--- src/rtl/cpu_pkg.sv ---
`default_nettype none
// ============================================================================
//  Module      : cpu_pkg
//  Description : Shared types and constants for the CPU control path:
//                operand-forwarding select encoding and scoreboard slot type.
//  Revision    : 1.0  initial release
// ============================================================================
package cpu_pkg;

    // Width of the register address held in each scoreboard slot
    localparam int SB_ADDR_W = 4;

    // Register index that aliases the program counter
    localparam int PC_REG = 15;

    // Operand source select driven to the datapath operand muxes
    typedef enum logic [1:0] {
        FWD_REG     = 2'b00,
        FWD_ALU     = 2'b01,
        FWD_PC_ZERO = 2'b11
    } fwd_sel_t;

    // One in-flight instruction as seen by the hazard logic
    typedef struct packed {
        logic                 valid;
        logic                 wen;
        logic [SB_ADDR_W-1:0] addr;
        logic                 load;
    } sb_entry_t;

    // True when a slot holds a live register write to the given address
    function automatic logic slot_writes(input sb_entry_t e,
                                         input logic [SB_ADDR_W-1:0] src);
        return e.valid & e.wen & (e.addr == src);
    endfunction

endpackage
`default_nettype wire

--- src/rtl/forward_hazard_unit_operand_resolve.sv ---
`default_nettype none
// ============================================================================
//  Module      : operand_resolve
//  Description : Resolves one decode-stage source operand against the EX,
//                MEM and WB scoreboard slots: chooses the operand select and
//                flags a hazard when the value is not yet obtainable.
//  Revision    : 1.0  initial release
// ============================================================================
module operand_resolve
    import cpu_pkg::*;
#(
    parameter int       PC_IDX   = PC_REG,
    parameter fwd_sel_t PC_SEL   = FWD_PC_ZERO,
    parameter fwd_sel_t IDLE_SEL = FWD_REG
) (
    input  logic [SB_ADDR_W-1:0] src,
    input  logic                 use_src,
    input  sb_entry_t            ex_slot,
    input  sb_entry_t            mem_slot,
    input  sb_entry_t            wb_slot,
    output logic [1:0]           sel,
    output logic                 hazard
);

    localparam logic [SB_ADDR_W-1:0] PC_ADDR = SB_ADDR_W'(PC_IDX);

    logic w_is_pc;
    logic w_ex_hit;
    logic w_older_hit;
    logic w_unused_load;

    // Only the EX slot can forward, so older slots' load flags carry no meaning here
    assign w_unused_load = mem_slot.load ^ wb_slot.load;

    assign w_is_pc     = (src == PC_ADDR);
    assign w_ex_hit    = slot_writes(ex_slot, src);
    assign w_older_hit = slot_writes(mem_slot, src) | slot_writes(wb_slot, src);

    // Priority EX > MEM > WB; a WB hit still stalls because the regfile commits at WB end
    always_comb begin
        sel    = IDLE_SEL;
        hazard = 1'b0;
        if (use_src) begin
            if (w_is_pc) begin
                sel = PC_SEL;
            end else if (w_ex_hit) begin
                if (ex_slot.load) begin
                    hazard = 1'b1;
                    sel    = FWD_REG;
                end else begin
                    sel    = FWD_ALU;
                end
            end else if (w_older_hit) begin
                hazard = 1'b1;
                sel    = FWD_REG;
            end else begin
                sel    = FWD_REG;
            end
        end
    end

endmodule
`default_nettype wire

--- src/rtl/forward_hazard_unit.sv ---
`default_nettype none
// ============================================================================
//  Module      : forward_hazard_unit
//  Description : Tracks in-flight register writes in EX/MEM/WB slots and
//                produces operand-forwarding selects, operand enables, the
//                decode stall and a saturating stall-cycle counter.
//  Revision    : 1.0  initial release
// ============================================================================
module forward_hazard_unit #(
    parameter int ADDR_W = 4,
    parameter int PC_REG = 15,
    parameter int CNT_W  = 16
) (
    input  logic              clk,
    input  logic              rst_n,
    input  logic              valid_d,
    input  logic [ADDR_W-1:0] A_addr_d,
    input  logic [ADDR_W-1:0] B_addr_d,
    input  logic [ADDR_W-1:0] shift_addr_d,
    input  logic              use_A,
    input  logic              use_B,
    input  logic              use_shift,
    input  logic              wb_en_d,
    input  logic [ADDR_W-1:0] wb_addr_d,
    input  logic              is_load_d,
    input  logic              flush,
    output logic [1:0]        sel_A_in,
    output logic [1:0]        sel_B_in,
    output logic [1:0]        sel_shift_in,
    output logic              en_A,
    output logic              en_B,
    output logic              en_S,
    output logic              stall,
    output logic [CNT_W-1:0]  stall_count
);

    import cpu_pkg::*;

    sb_entry_t        r_ex;
    sb_entry_t        r_mem;
    sb_entry_t        r_wb;
    logic [CNT_W-1:0] r_cnt;

    logic [1:0] w_sel_a;
    logic [1:0] w_sel_b;
    logic [1:0] w_sel_s;
    logic       w_haz_a;
    logic       w_haz_b;
    logic       w_haz_s;
    logic       w_live;
    logic       w_issue;
    sb_entry_t  w_entry;

    operand_resolve #(
        .PC_IDX   (PC_REG),
        .PC_SEL   (FWD_PC_ZERO),
        .IDLE_SEL (FWD_REG)
    ) u_res_a (
        .src      (A_addr_d),
        .use_src  (use_A),
        .ex_slot  (r_ex),
        .mem_slot (r_mem),
        .wb_slot  (r_wb),
        .sel      (w_sel_a),
        .hazard   (w_haz_a)
    );

    operand_resolve #(
        .PC_IDX   (PC_REG),
        .PC_SEL   (FWD_REG),
        .IDLE_SEL (FWD_REG)
    ) u_res_b (
        .src      (B_addr_d),
        .use_src  (use_B),
        .ex_slot  (r_ex),
        .mem_slot (r_mem),
        .wb_slot  (r_wb),
        .sel      (w_sel_b),
        .hazard   (w_haz_b)
    );

    // An unused shift operand selects the zero path
    operand_resolve #(
        .PC_IDX   (PC_REG),
        .PC_SEL   (FWD_REG),
        .IDLE_SEL (FWD_PC_ZERO)
    ) u_res_s (
        .src      (shift_addr_d),
        .use_src  (use_shift),
        .ex_slot  (r_ex),
        .mem_slot (r_mem),
        .wb_slot  (r_wb),
        .sel      (w_sel_s),
        .hazard   (w_haz_s)
    );

    // Reset masks everything so stale slots cannot raise a stall while rst_n is low
    assign w_live      = rst_n & valid_d & ~flush;
    assign stall       = w_live & (w_haz_a | w_haz_b | w_haz_s);
    assign w_issue     = w_live & ~(w_haz_a | w_haz_b | w_haz_s);
    assign en_A        = w_issue & use_A;
    assign en_B        = w_issue & use_B;
    assign en_S        = w_issue & use_shift;
    assign stall_count = rst_n ? r_cnt : '0;

    assign w_entry = '{valid: 1'b1, wen: wb_en_d, addr: wb_addr_d, load: is_load_d};

    // Stall and reset park the operand muxes on the regfile (shift on zero when idle)
    always_comb begin
        sel_A_in     = w_sel_a;
        sel_B_in     = w_sel_b;
        sel_shift_in = w_sel_s;
        if (!rst_n || stall) begin
            sel_A_in     = FWD_REG;
            sel_B_in     = FWD_REG;
            sel_shift_in = (!rst_n || !use_shift) ? FWD_PC_ZERO : FWD_REG;
        end
    end

    // Slot pipeline: issued instruction enters EX, stalls and flushes insert bubbles
    always_ff @(posedge clk) begin
        if (!rst_n) begin
            r_ex  <= '0;
            r_mem <= '0;
            r_wb  <= '0;
        end else begin
            r_wb  <= r_mem;
            r_mem <= r_ex;
            r_ex  <= w_issue ? w_entry : '0;
        end
    end

    // Saturating count of stalled cycles
    always_ff @(posedge clk) begin
        if (!rst_n) begin
            r_cnt <= '0;
        end else if (stall && (r_cnt != '1)) begin
            r_cnt <= r_cnt + 1'b1;
        end
    end

endmodule
`default_nettype wire

--- config.mk ---
export PLATFORM = ihp-sg13g2
export DESIGN_NAME = forward_hazard_unit
export DESIGN_NICKNAME = d
export VERILOG_FILES = /design/src/rtl/cpu_pkg.sv /design/src/rtl/forward_hazard_unit_operand_resolve.sv /design/src/rtl/forward_hazard_unit.sv
export SDC_FILE = /design/constraint.sdc
export NUM_CORES = 1
export LEC_CHECK = 0
export ABC_AREA = 1
export BUFFER_PORTS_ARGS = -buffer_cell sg13g2_buf_2
export CAP_MARGIN = 20
export CORE_AREA = 22 22 155 105
export CTS_CLUSTER_SIZE = 6
export DETAILED_ROUTE_END_ITERATION = 16
export DIE_AREA = 0 0 177 127
export PLACE_DENSITY = 0.7
export SYNTH_ARGS = -nofsm -noshare
export SYNTH_HDL_FRONTEND = slang
export SYNTH_SLANG_ARGS = --single-unit
--- constraint.sdc ---
create_clock -name clk -period 4.78 [get_ports clk]
set_clock_uncertainty 0.15 [all_clocks]
set_input_delay 0.239 -clock clk [delete_from_list [all_inputs] [get_ports clk]]
set_output_delay 0.239 -clock clk [all_outputs]
set_load 0.01 [all_outputs]
**After elaboration in Yosys (flattened, before gate mapping)**

Cells that the tools add are included.

- Bits in writable memories: 0
- ROM bits: 0
- Register bits after elaboration: 35
- Bits of input ports: 25
- Output and inout port bits: 26
- Memories: 0
- Logic and storage cells: 86
- Latch bits: 0

- $add $sub $neg: 1
- Reductions and logical operators: 6
- Multiply operators: 0
- Bitwise gates (word level): 26
- Mux-type cells: 29
- Equality and inequality tests: 13
- Shift operators: 0
- Order comparisons: 0
- Div/mod/pow operators: 0

Operators by type and width:

| kind | number |
|---|---|
| == test 4 bit | 9 |
| two-way mux 2 bit | 11 |
| bitwise AND 1 bit | 19 |
| adder 16 x 1 -> 16 bit, second input constant | 1 |
| two-way mux 1 bit | 16 |
| two-way mux 16 bit | 1 |
| inequality test 16 bit, second input constant | 1 |
| == test 4 bit, second input constant | 3 |
| two-way mux 7 bit | 1 |
| bitwise OR 1 bit | 5 |
| logical NOT 1 bit | 2 |
| logical OR 1 bit | 2 |
| inverter 1 bit | 2 |
| AND reduction 2 bit | 1 |
| logical AND 1 bit | 1 |

**Depth between registers and ports, before layout**

Gate-level depths: netlist of run 1.

- Depth after elaboration: 12
- Depth in mapped cells: 16
- Depth with buffers taken out: 16

**Modules after synthesis**

From an unflattened synthesis of run 1, not the netlist that was laid out.

- Cell total of the unflattened synthesis: 378
- Area, all modules: 4,681.2 um^2

By module, submodules not included:

| module | area each (um^2) | times used | seq. area each (um^2) | cells each |
|---|---|---|---|---|
| forward_hazard_unit | 3,293.1 | 1 | 1,812.6 | 223 |
| operand_resolve (u_res_b) | 475.4 | 1 | 0.0 | 54 |
| operand_resolve (u_res_s) | 459.0 | 1 | 0.0 | 49 |
| operand_resolve (u_res_a) | 453.6 | 1 | 0.0 | 52 |

**Worst setup path before layout of run 1**

Ideal clock, no wire load.

- Path type: input to output
- Start: input port B_addr_d[2]
- End: output port sel_A_in[0]
- Path slack: 3.130 ns
- Data required time: 4.391 ns
- Stages on the path: 13
- Path buffers: 1
- Arrival time: 1.261 ns
- Path through: inv_1 -> nor2_1 -> nor3_1 -> nand4_1 -> nor2_1 -> nor2b_1 -> nand2_1 -> nand2_1 -> nor2_1 -> nor2_1 -> buf_4 -> nor2_1 -> and3_1

- Cells in the longest elaborated chain, start to end: 12
- Elaborated cells between the ends (all ways): 17
- Classes of those cells: eq/ne: 4; mux: 5; bitwise: 7; reduce/logical: 1

RTL lines:

| item | RTL line | text |
|---|---|---|
| start: declaration | forward_hazard_unit.sv:18 | `input logic [ADDR_W-1:0] B_addr_d,` |
| == test 4 bit | cpu_pkg.sv:34 | `return e.valid & e.wen & (e.addr == src);` |
| bitwise AND 1 bit | cpu_pkg.sv:34 |  |
| bitwise OR 1 bit | forward_hazard_unit_operand_resolve.sv:37 | `assign w_older_hit = slot_writes(mem_slot, src) \| slot_writes(wb_slot, src);` |
| two-way mux 1 bit | forward_hazard_unit_operand_resolve.sv:53 | `end else if (w_older_hit) begin` |
| two-way mux 1 bit | forward_hazard_unit_operand_resolve.sv:46 | `end else if (w_ex_hit) begin` |
| two-way mux 1 bit (*) | forward_hazard_unit_operand_resolve.sv:44 | `if (w_is_pc) begin` |
| two-way mux 1 bit (*) | forward_hazard_unit_operand_resolve.sv:43 | `if (use_src) begin` |
| bitwise OR 1 bit (*) (2 in a row) | forward_hazard_unit.sv:99 | `assign stall = w_live & (w_haz_a \| w_haz_b \| w_haz_s);` |
| bitwise AND 1 bit (*) | forward_hazard_unit.sv:99 |  |
| net stall | forward_hazard_unit.sv:33 | `output logic stall,` |
| logical OR 1 bit (*) | forward_hazard_unit.sv:113 | `if (!rst_n \|\| stall) begin` |
| two-way mux 2 bit (*) | forward_hazard_unit.sv:113 |  |
| end: declaration | forward_hazard_unit.sv:27 | `output logic [1:0] sel_A_in,` |

The timed path passes the listed nets; every way through them passes the cells marked *.

**Worst setup path after layout of run 1**

- Start: register r_ex[1] (netlist bit)
- End: output port sel_A_in[1]

- Cells in the longest elaborated chain, start to end: 10
- Elaborated cells between the ends (all ways): 20
- Classes of those cells: eq/ne: 3; mux: 10; bitwise: 6; reduce/logical: 1

RTL lines:

| item | RTL line | text |
|---|---|---|
| start: declaration | forward_hazard_unit.sv:39 | `sb_entry_t r_ex;` |
| start signal: assignment | forward_hazard_unit.sv:129 | `r_ex <= w_issue ? w_entry : '0;` |
| == test 4 bit | cpu_pkg.sv:34 |  |
| bitwise AND 1 bit | cpu_pkg.sv:34 |  |
| two-way mux 1 bit | forward_hazard_unit_operand_resolve.sv:46 |  |
| two-way mux 1 bit | forward_hazard_unit_operand_resolve.sv:44 |  |
| two-way mux 1 bit | forward_hazard_unit_operand_resolve.sv:43 |  |
| bitwise OR 1 bit | forward_hazard_unit.sv:99 |  |
| bitwise OR 1 bit (*) | forward_hazard_unit.sv:99 |  |
| bitwise AND 1 bit (*) | forward_hazard_unit.sv:99 |  |
| logical OR 1 bit (*) | forward_hazard_unit.sv:113 |  |
| two-way mux 2 bit (*) | forward_hazard_unit.sv:113 |  |

Mark *: on every way between the ends. The rest lies on a longest branch, timed or not.

==> flow_metrics.py, run 1 <==
metrics = {
    "synth": {
        "synthFlopType": "dfrbpq_1",
        "avgSynthCellArea_sq_um": 13.0,
        "synth.distinct_cells": 28,
        "yosysWarnings": 1,
        "synthesis.area_sq_mm": 0.00415,
        "seq_area_frac_synth_pct": 41.3,
        "synth_cells": 320,
        "ys_ff_latch": 35,
    },
    "clocking": {
        "clock-root-buffer": "buf_4",
        "path_clk_slew_ns": 0.05,
        "clk_latency_ns": 0.23,
        "cts_tree": "done",
        "cts_buffer_depth": 2,
        "clock-sinks": 35,
        "h-tree-depth": 3,
        "cts_buffers": 9,
    },
    "routing": {
        "num_vias": 2131,
        "wl_per_cell_um": 20.6,
        "drtAntennaViolNets": 0,
        "drt_first_iter_violations": 100,
        "vias_per_cell": 5.01,
        "routed_wl_mm": 8.74,
        "drcViolationCount": 0,
        "firstDrtPassIters": 5,
    },
    "global_routing": {
        "use_metal4_pct": 0,
        "busiest_layer": "Metal2",
        "grt_overflow": 0,
        "grt_max_degree": 9,
        "antenna_found_initial": 0,
        "grt_pass1_vias": 2257,
        "grtUsagemetal3_pct": 9.45,
        "globalRoutemetal2Util_pct": 12.8,
        "grt.total_usage_pct": 5.46,
        "grt_pass1_wl_mm": 13.5,
    },
    "hold_path": {
        "hp-class": "primary input to flip-flop",
        "min_path_cells": 3,
    },
    "floorplan": {
        "dieArea_sq_mm": 0.0225,
        "io-pin-count": 51,
        "taps": 0,
        "initial_core_util_pct": 39.5,
        "rows": 21,
        "die_h_um": 127,
        "core_area_sq_mm": 0.0105,
        "die_x_um": 177,
    },
    "sta": {
        "drv_fanout": 0,
        "fmax_mhz": 453,
        "setup_viol": 0,
        "hold_viol": 0,
        "worst_slack_ns": 2.57,
        "min_period_over_period_pct": 46.2,
        "max_slew_margin_pct": 88.8,
        "worstMarginPinSlew_ns": 0.282,
        "rsz0062_at_grt": "false",
        "fin_crit_ns": 2.21,
        "fin_tns_setup_ns": 0,
        "slew_violations": 0,
    },
    "final_layout": {
        "n_fill_cell": 645,
        "nets": 447,
        "most-common-layout-cells": "nand2_1 (62), inv_1 (62), buf_2 (49), dfrbpq_1 (35), tiehi (35)",
        "diodes": 0,
        "drive_above_1_share_pct": 15.5,
        "area_growth_pct": 22.2,
    },
    "critical_path": {
        "cp_cell_sequence": "nor2_1 -> nor3_1 -> nand4_1 -> nor2_1 -> nor2b_1 -> nand2_1 -> nand2_1 -> nor2_1 -> nor2_1 -> buf_1 -> nor4_1 -> buf_2",
        "max_stage_delay_ns": 0.27,
        "crit_arrival_ns": 1.82,
        "crit_top_cell": "nor2_1",
        "path_class": "flip-flop to primary output",
        "endpoint_kind": "primary output",
        "slowest_stage": "dfrbpq_1",
        "worst-path-stages": 12,
        "path_buf_inv": 2,
        "reg2regPathDepth": 12,
        "required_ns": 4.39,
        "start_kind": "flip-flop",
        "critPathMaxFanout": 8,
        "reg2reg_slack_ns": 2.63,
        "crit_family": "simple AND/OR/NAND/NOR gates",
    },
    "power": {
        "ir_drop_uv": 2950,
        "leakagePower_nw": 357,
        "power_density_mw_per_mm2": 116,
    },
    "placed_design": {
        "port_buffers": 49,
        "place_hpwl_mm": 7.22,
        "pre_cts_slack_ns": 2.65,
        "gp_congestion": 0.516,
    },
    "flow_run": {
        "maxCapViolations": 0,
    },
    "outcome": {
        "status": "finished, final reports clean",
    },
}
-- what timing repair did --
action | CTS | global route
gates resized for setup | 0 | 0
endpoints found under the hold margin | 4 | 2
setup endpoints to repair | 0 | 0
hold buffers | 4 | 2
setup buffers | 0 | 0
-- sequential cells by signal, indices dropped and copies added, names as in the netlist --
signal and cells:
r_mem 6, r_cnt 16, r_wb 6, r_ex 7
-- final timing paths --
kind         startpoint           to
min             valid_d      r_ex[6]
max             r_ex[1]  sel_A_in[1]
min reg2reg     r_ex[5]     r_mem[5]
max reg2reg    r_cnt[1]     r_cnt[5]
-- worst reg2reg max path, stage delays in order (launching register included) --
cell      delay, ns
dfrbpq_1       0.23
nand2_2        0.10
nor3_2         0.14
nand4_1        0.22
nor3_2         0.13
nand4_1        0.21
nor3_2         0.13
nand3_1        0.18
buf_1          0.19
buf_1          0.15
nand2_1        0.07
nand2_1        0.05
a21oi_1        0.06
-- stage by stage --
stage	total power, mW	cell area, sq um	std cells	utilization [%]	hold WS [ns]
2_1_floorplan	0.427	4400	354	-	0.0962
3_5_place_dp	0.443	4820	405	45.8	0.111
4_1_cts	0.591	5040	423	47.9	0.00489
5_1_grt	0.610	5070	425	48.3	0.0909
3_3_place_gp	0.441	4820	405	45.8	0.103
6_report	0.588	5070	425	48.3	0.106
-- cells in the mapped netlist, types with 5 or more instances --
cell	n	share of area, %
nand2_1	62	11
inv_1	57	7.5
dfrbpq_1	35	41
nor2_1	34	5.9
nand3_1	20	4.4
xnor2_1	16	5.6
a21oi_1	15	3.3
nor2b_1	14	3.1
nor3_1	12	2.6
xor2_1	10	3.5
nand4_1	7	1.8
o21ai_1	7	1.5
nand2b_1	5	1.1
-- where the power goes --
part / switching [mW] / internal, mW
Combinational: 0.0221 / 0.0186
Sequential: 0.00215 / 0.399
Clock: 0.0736 / 0.0721
Total: 0.0978 / 0.490
-- routing by layer --
metal / routed length (um) / vias to the layer above
Metal2: 4400 / 907
Metal1: - / 1189
Metal3: 4190 / 33
Metal4: 154 / 2
Metal5: 5 / -
-- logic make-up after synthesis --
kind of cell | count (synthesis) | synth area share [%]
buffers and inverters | 66 | 10.0
AOI/OAI and AO/OA | 27 | 6.38
other | 2 | 0.350
and+or+nand+nor | 164 | 32.9
DFF | 35 | 41.3
xor gates and xnor gates | 26 | 9.09
-- layout make-up --
class	count	area (sq um)	area share, %
clock buffers	9	131	2.57
clock inverters	5	27.2	0.536
inverters	58	318	6.26
multi-input cells	217	2010	39.6
flip-flops and latches	35	1710	33.8
tie cells	36	261	5.15
repair buffers	65	615	12.1
No activity file was read; power rests on OpenSTA's default activity.
==> run 2: changes to the inputs <==
--- a/config.mk
+++ b/config.mk
@@ -12,7 +12,7 @@
 export CTS_CLUSTER_SIZE = 6
 export DETAILED_ROUTE_END_ITERATION = 16
 export DIE_AREA = 0 0 177 127
-export PLACE_DENSITY = 0.7
+export PLACE_DENSITY = 0.72
 export SYNTH_ARGS = -nofsm -noshare
 export SYNTH_HDL_FRONTEND = slang
 export SYNTH_SLANG_ARGS = --single-unit
==> constraint.sdc (replaced) <==
create_clock -name clk -period 1.94 [get_ports clk]
set_clock_uncertainty 0.15 [all_clocks]
set_input_delay 0.097 -clock clk [delete_from_list [all_inputs] [get_ports clk]]
set_output_delay 0.097 -clock clk [all_outputs]
set_load 0.01 [all_outputs]
==> run 2 against run 1 <==
Net effect: register-to-register slack worse by 2.5 ns; clock-buffer cell count unchanged; non-clock buffer count rose by 16; sequential power is 150% higher; sequential cell count is the same; largest cell class unchanged; global-route usage increased by 0.062 points; cell area up 4.4%; final cell count rose by 3.8%; total power up 150%.
==> flow_metrics.py, run 2 (synthesis results as in run 1) <==
metrics = {
    "floorplan": {
        "die_h_um": 127,
        "die_x_um": 177,
        "initial_core_util_pct": 39.5,
        "dieArea_sq_mm": 0.0225,
        "rows": 21,
        "taps": 0,
        "core_area_sq_mm": 0.0105,
        "io-pin-count": 51,
    },
    "critical_path": {
        "start_kind": "flip-flop",
        "endpoint_kind": "primary output",
        "path_class": "flip-flop to primary output",
        "critPathMaxFanout": 8,
        "crit_arrival_ns": 1.57,
        "required_ns": 1.69,
    },
    "global_routing": {
        "grt_overflow": 0,
        "grt_pass1_wl_mm": 13.7,
        "antenna_found_initial": 0,
        "grt_max_degree": 9,
        "grt_pass1_vias": 2240,
        "grt.total_usage_pct": 5.52,
    },
    "sta": {
        "drv_fanout": 0,
        "setup_viol": 0,
        "min_period_over_period_pct": 93.9,
        "worstMarginPinSlew_ns": 0.249,
        "max_slew_margin_pct": 90.1,
        "fin_crit_ns": 1.82,
        "hold_viol": 0,
        "slew_violations": 0,
        "fmax_mhz": 549,
    },
    "clocking": {
        "cts_buffers": 9,
        "clk_latency_ns": 0.23,
        "cts_tree": "done",
        "path_clk_slew_ns": 0.04,
        "clock-sinks": 35,
        "h-tree-depth": 3,
        "cts_buffer_depth": 2,
        "clock-root-buffer": "buf_4",
    },
    "placed_design": {
        "gp_congestion": 0.516,
        "port_buffers": 49,
        "dpl-instance-area_sq_mm": 0.00487,
        "place_hpwl_mm": 7.24,
    },
    "routing": {
        "num_vias": 2210,
        "metal4WireLength_um": 242,
        "drcViolationCount": 0,
        "drt_first_iter_violations": 145,
        "routed_wl_mm": 9.02,
        "firstDrtPassIters": 4,
        "drtAntennaViolNets": 0,
        "metal2_length_mm": 4.66,
        "vias_per_cell": 5.01,
        "wl_per_cell_um": 20.5,
        "route.metal3.wl_mm": 4.12,
    },
    "power": {
        "leakagePower_nw": 345,
        "ir_drop_uv": 3040,
        "finalPower_mw": 1.44,
        "power_density_mw_per_mm2": 273,
    },
    "final_layout": {
        "top_register": "r_cnt",
        "nets": 463,
        "fin_area_sq_mm": 0.00530,
        "multi_input_area_sq_mm": 0.00206,
        "ff_latch_area_sq_mm": 0.00172,
        "diodes": 0,
        "drive_above_1_share_pct": 20.4,
        "n_fill_cell": 641,
        "reg_top3": "r_cnt x16, r_ex x7",
        "most-common-layout-cells": "inv_1 (58), nand2_1 (58), buf_2 (52), tiehi (35), dfrbpq_1 (31)",
        "area_growth_pct": 27.6,
        "largest_reg_flops": 16,
    },
    "flow_run": {
        "maxCapViolations": 0,
    },
    "outcome": {
        "status": "finished, final reports clean",
    },
    "hold_path": {
        "hp-class": "primary input to flip-flop",
    },
}
[run 2: path summary, 6_finish.rpt]
kind	start	end	slack, ns	cells after the start
min reg2reg	r_mem[6]	r_wb[6]	0.13	2
max	r_mem[1]	stall	0.12	11
min	rst_n	r_cnt[8]	0.04	4
max reg2reg	r_mem[1]	r_cnt[2]	0.12	14
[run 2: layer usage]
layer / track usage, % / up-vias / part of all wire (%)
Metal1: - / 1228 / -
Metal3: 9.34 / 64 / 46
Metal5: 0 / - / 0
Metal4: 0 / 0 / 2.7
Metal2: 13.2 / 918 / 52
[run 2: what timing repair did]
| action | 4_1_cts | 5_1_grt |
|---|---|---|
| endpoints found under the setup margin | 3 | 15 |
| setup buffers | 0 | 9 |
| hold buffers | 8 | 0 |
| pin swaps | 0 | 7 |
| hold endpoints to repair | 7 | 0 |
| gates resized for setup | 4 | 18 |
[run 2: final cells by class]
cell class | instances | area share [%]
Sequential cell | 35 | 32.5
Inverter | 58 | 6.20
Tie cell | 36 | 4.93
Clock inverter | 5 | 0.514
Clock buffer | 9 | 2.47
Multi-Input combinational cell | 217 | 38.9
Timing Repair Buffer | 81 | 14.5
[run 2: critical path: stages, from the launching register on]
cell	delay [ns]
dfrbpq_1	0.21
inv_1	0.08
nor2_1	0.05
nor3_1	0.11
nand3_1	0.11
o21ai_1	0.11
nor2b_1	0.05
nor2b_1	0.11
nor2_2	0.07
nor2_2	0.16
buf_2	0.18
buf_2	0.11
[run 2: report_power, final]
| group | switching (mW) | internal [mW] |
|---|---|---|
| logic | 0.0555 | 0.0488 |
| registers | 0.00527 | 0.984 |
| clock network | 0.173 | 0.177 |
| total | 0.233 | 1.21 |
[run 2: per-stage QoR]
| stage | hold WS (ns) | setup TNS (ns) | setup WS (ns) | utilization, % | std cells |
|---|---|---|---|---|---|
| after floorplan | 0.0371 | 0 | 0.298 | - | 354 |
| after global placement | 0.102 | 0 | 0.211 | 46.3 | 410 |
| after detailed placement | 0.102 | 0 | 0.135 | 46.3 | 410 |
| after CTS | 0.0282 | 0 | 0.0134 | 49.2 | 432 |
| after global routing | 0.0454 | -0.137 | -0.0466 | 50.4 | 441 |
| final | 0.0389 | 0 | 0.119 | 50.4 | 441 |
==> run 3: changes to the inputs <==
==> constraint.sdc (replaced) <==
create_clock -name clk -period 1.94 [get_ports clk]
set_clock_uncertainty 0.15 [all_clocks]
set_input_delay 0.388 -clock clk [delete_from_list [all_inputs] [get_ports clk]]
set_output_delay 0.388 -clock clk [all_outputs]
set_load 0.01 [all_outputs]
==> run 3 against run 2 <==
Net effect: the run now ends with setup timing unresolved; sequential share of layout area fell by 2.0 points; fmax fell by 12%; first-iteration DRC count fell by 34%; sequential power barely moved; via count rose by 5.5%; die area did not move; register-to-register slack got worse by 0.09 ns; cell area rose by 6.6%; critical path type unchanged; largest cell class unchanged.
==> flow_metrics.py, run 3 (synthesis results as in run 1) <==
metrics = {
    "outcome": {
        "status": "finished, violations left",
        "failed_checks": "setup timing",
    },
    "critical_path": {
        "crit_top_cell": "buf_1",
        "required_ns": 1.40,
        "cp_cell_sequence": "inv_2 -> nand2_2 -> nand3_1 -> nor2_1 -> nand2_2 -> o21ai_1 -> buf_1 -> buf_1 -> buf_1 -> buf_1 -> buf_1 -> buf_1 -> and3_1 -> buf_2",
        "max_stage_delay_ns": 0.25,
        "slowest_stage": "dfrbpq_2",
        "path_class": "flip-flop to primary output",
        "reg2reg_slack_ns": 0.03,
        "endpoint_kind": "primary output",
        "crit_arrival_ns": 1.52,
        "start_kind": "flip-flop",
        "critPathMaxFanout": 6,
    },
    "final_layout": {
        "diodes": 0,
        "top_register": "r_cnt",
        "largest_reg_flops": 16,
        "area_growth_pct": 36.0,
        "fin_area_sq_mm": 0.00565,
        "most-common-layout-cells": "buf_1 (65), nand2_1 (56), inv_1 (55), buf_2 (52), tiehi (35)",
        "reg_top3": "r_cnt x16, r_ex x7",
        "stdcell_count": 483,
        "final_common_cell": "buf_1",
        "nets": 505,
        "drive_above_1_share_pct": 22.6,
    },
    "global_routing": {
        "grt_pass1_wl_mm": 14.4,
        "grt_overflow": 0,
        "grt_max_degree": 9,
        "grt_pass1_vias": 2397,
        "grt.total_usage_pct": 5.75,
        "antenna_found_initial": 0,
    },
    "sta": {
        "worstMarginPinSlew_ns": 0.249,
        "hold-worst-slack_ns": 0.134,
        "fmax_mhz": 485,
        "hold_viol": 0,
        "max_slew_margin_pct": 90.1,
        "fin_tns_setup_ns": -0.607,
        "worst_slack_ns": -0.121,
        "drv_fanout": 0,
        "slew_violations": 0,
        "rsz0062_at_grt": "true",
        "setup_viol": 8,
        "min_period_over_period_pct": 106,
        "fin_crit_ns": 2.06,
    },
    "placed_design": {
        "gp_congestion": 0.513,
        "dpl-instance-area_sq_mm": 0.00516,
        "place_hpwl_mm": 7.48,
        "placed_cells": 448,
        "port_buffers": 49,
    },
    "routing": {
        "drtAntennaViolNets": 0,
        "drt_first_iter_violations": 96,
        "vias_per_cell": 4.83,
        "firstDrtPassIters": 4,
        "num_vias": 2331,
        "metal4WireLength_um": 189,
        "metal2_length_mm": 4.96,
        "route.metal3.wl_mm": 4.30,
        "drcViolationCount": 0,
        "wl_per_cell_um": 19.6,
        "routed_wl_mm": 9.45,
    },
    "clocking": {
        "path_clk_slew_ns": 0.04,
        "h-tree-depth": 3,
        "cts_tree": "done",
        "clock-root-buffer": "buf_4",
        "clk_latency_ns": 0.23,
        "cts_buffer_depth": 2,
        "cts_buffers": 9,
        "clock-sinks": 35,
    },
    "hold_path": {
        "hp-class": "flip-flop to flip-flop",
    },
    "floorplan": {
        "initial_core_util_pct": 39.5,
        "core_area_sq_mm": 0.0105,
        "io-pin-count": 51,
        "rows": 21,
        "taps": 0,
        "dieArea_sq_mm": 0.0225,
        "die_x_um": 177,
        "die_h_um": 127,
    },
    "flow_run": {
        "maxCapViolations": 0,
    },
    "power": {
        "power_density_mw_per_mm2": 259,
        "finalPower_mw": 1.46,
        "leakagePower_nw": 324,
        "ir_drop_uv": 3960,
    },
}
[run 3: changes by cell type in the layout (fill, tap and decap cells not counted), moves of 3 or more]
cell / previous run / this run
nor2_2: 5 / 9
nor3_2: 4 / 7
nor3_1: 11 / 8
buf_1: 19 / 65
dlygate4sd3_1: 8 / 0
nor2_1: 29 / 25
inv_1: 58 / 55
buf_8: 0 / 4
inv_2: 4 / 8
[run 3: final cells by class]
class                           instances  area, sq um
Tie cell                               36          261
Multi-Input combinational cell        217         2110
Clock inverter                          5         27.2
Fill cell                             635         4870
Timing Repair Buffer                  123         1070
Inverter                               58          330
Sequential cell                        35         1730
Clock buffer                            9          131
[run 3: layer usage]
layer   share of wire [%]  GRT usage [%]
Metal5                  0              0
Metal4                2.0              0
Metal3                 46           9.81
Metal2                 52           13.6
[run 3: critical path, delay by kind of cell, from the launching register on]
family	cells	cell delay (ns)
flops	1	0.25
simple gates	5	0.37
buf+inv	8	0.55
compound gates	1	0.11
[run 3: through the flow]
stage                     worst slack (ns)  utilization [%]
after detailed placement            -0.240             49.0
final                               -0.121             53.7
after floorplan                    0.00379                -
after global routing                -0.297             53.7
after global placement              -0.126             49.0
after CTS                           -0.107             53.0
[run 3: power breakdown]
group	internal (mW)	switching (mW)	total (mW)
Clock	0.177	0.182	0.360
Combinational	0.0518	0.0601	0.112
Sequential	0.984	0.00641	0.991
[run 3: final timing paths]
check,start,to,cells past startpoint
setup reg to reg,r_ex[5],r_cnt[12],19
hold / removal,r_ex[6],r_mem[6],2
hold reg to reg,r_ex[6],r_mem[6],2
setup / recovery,r_ex[2],sel_A_in[0],14
[run 3: what timing repair did]
| item | CTS | global route |
|---|---|---|
| setup endpoints to repair | 8 | 8 |
| gates resized for setup | 35 | 6 |
| pin swaps | 7 | 4 |
| setup buffers | 15 | 6 |
| hold buffers | 0 | 0 |
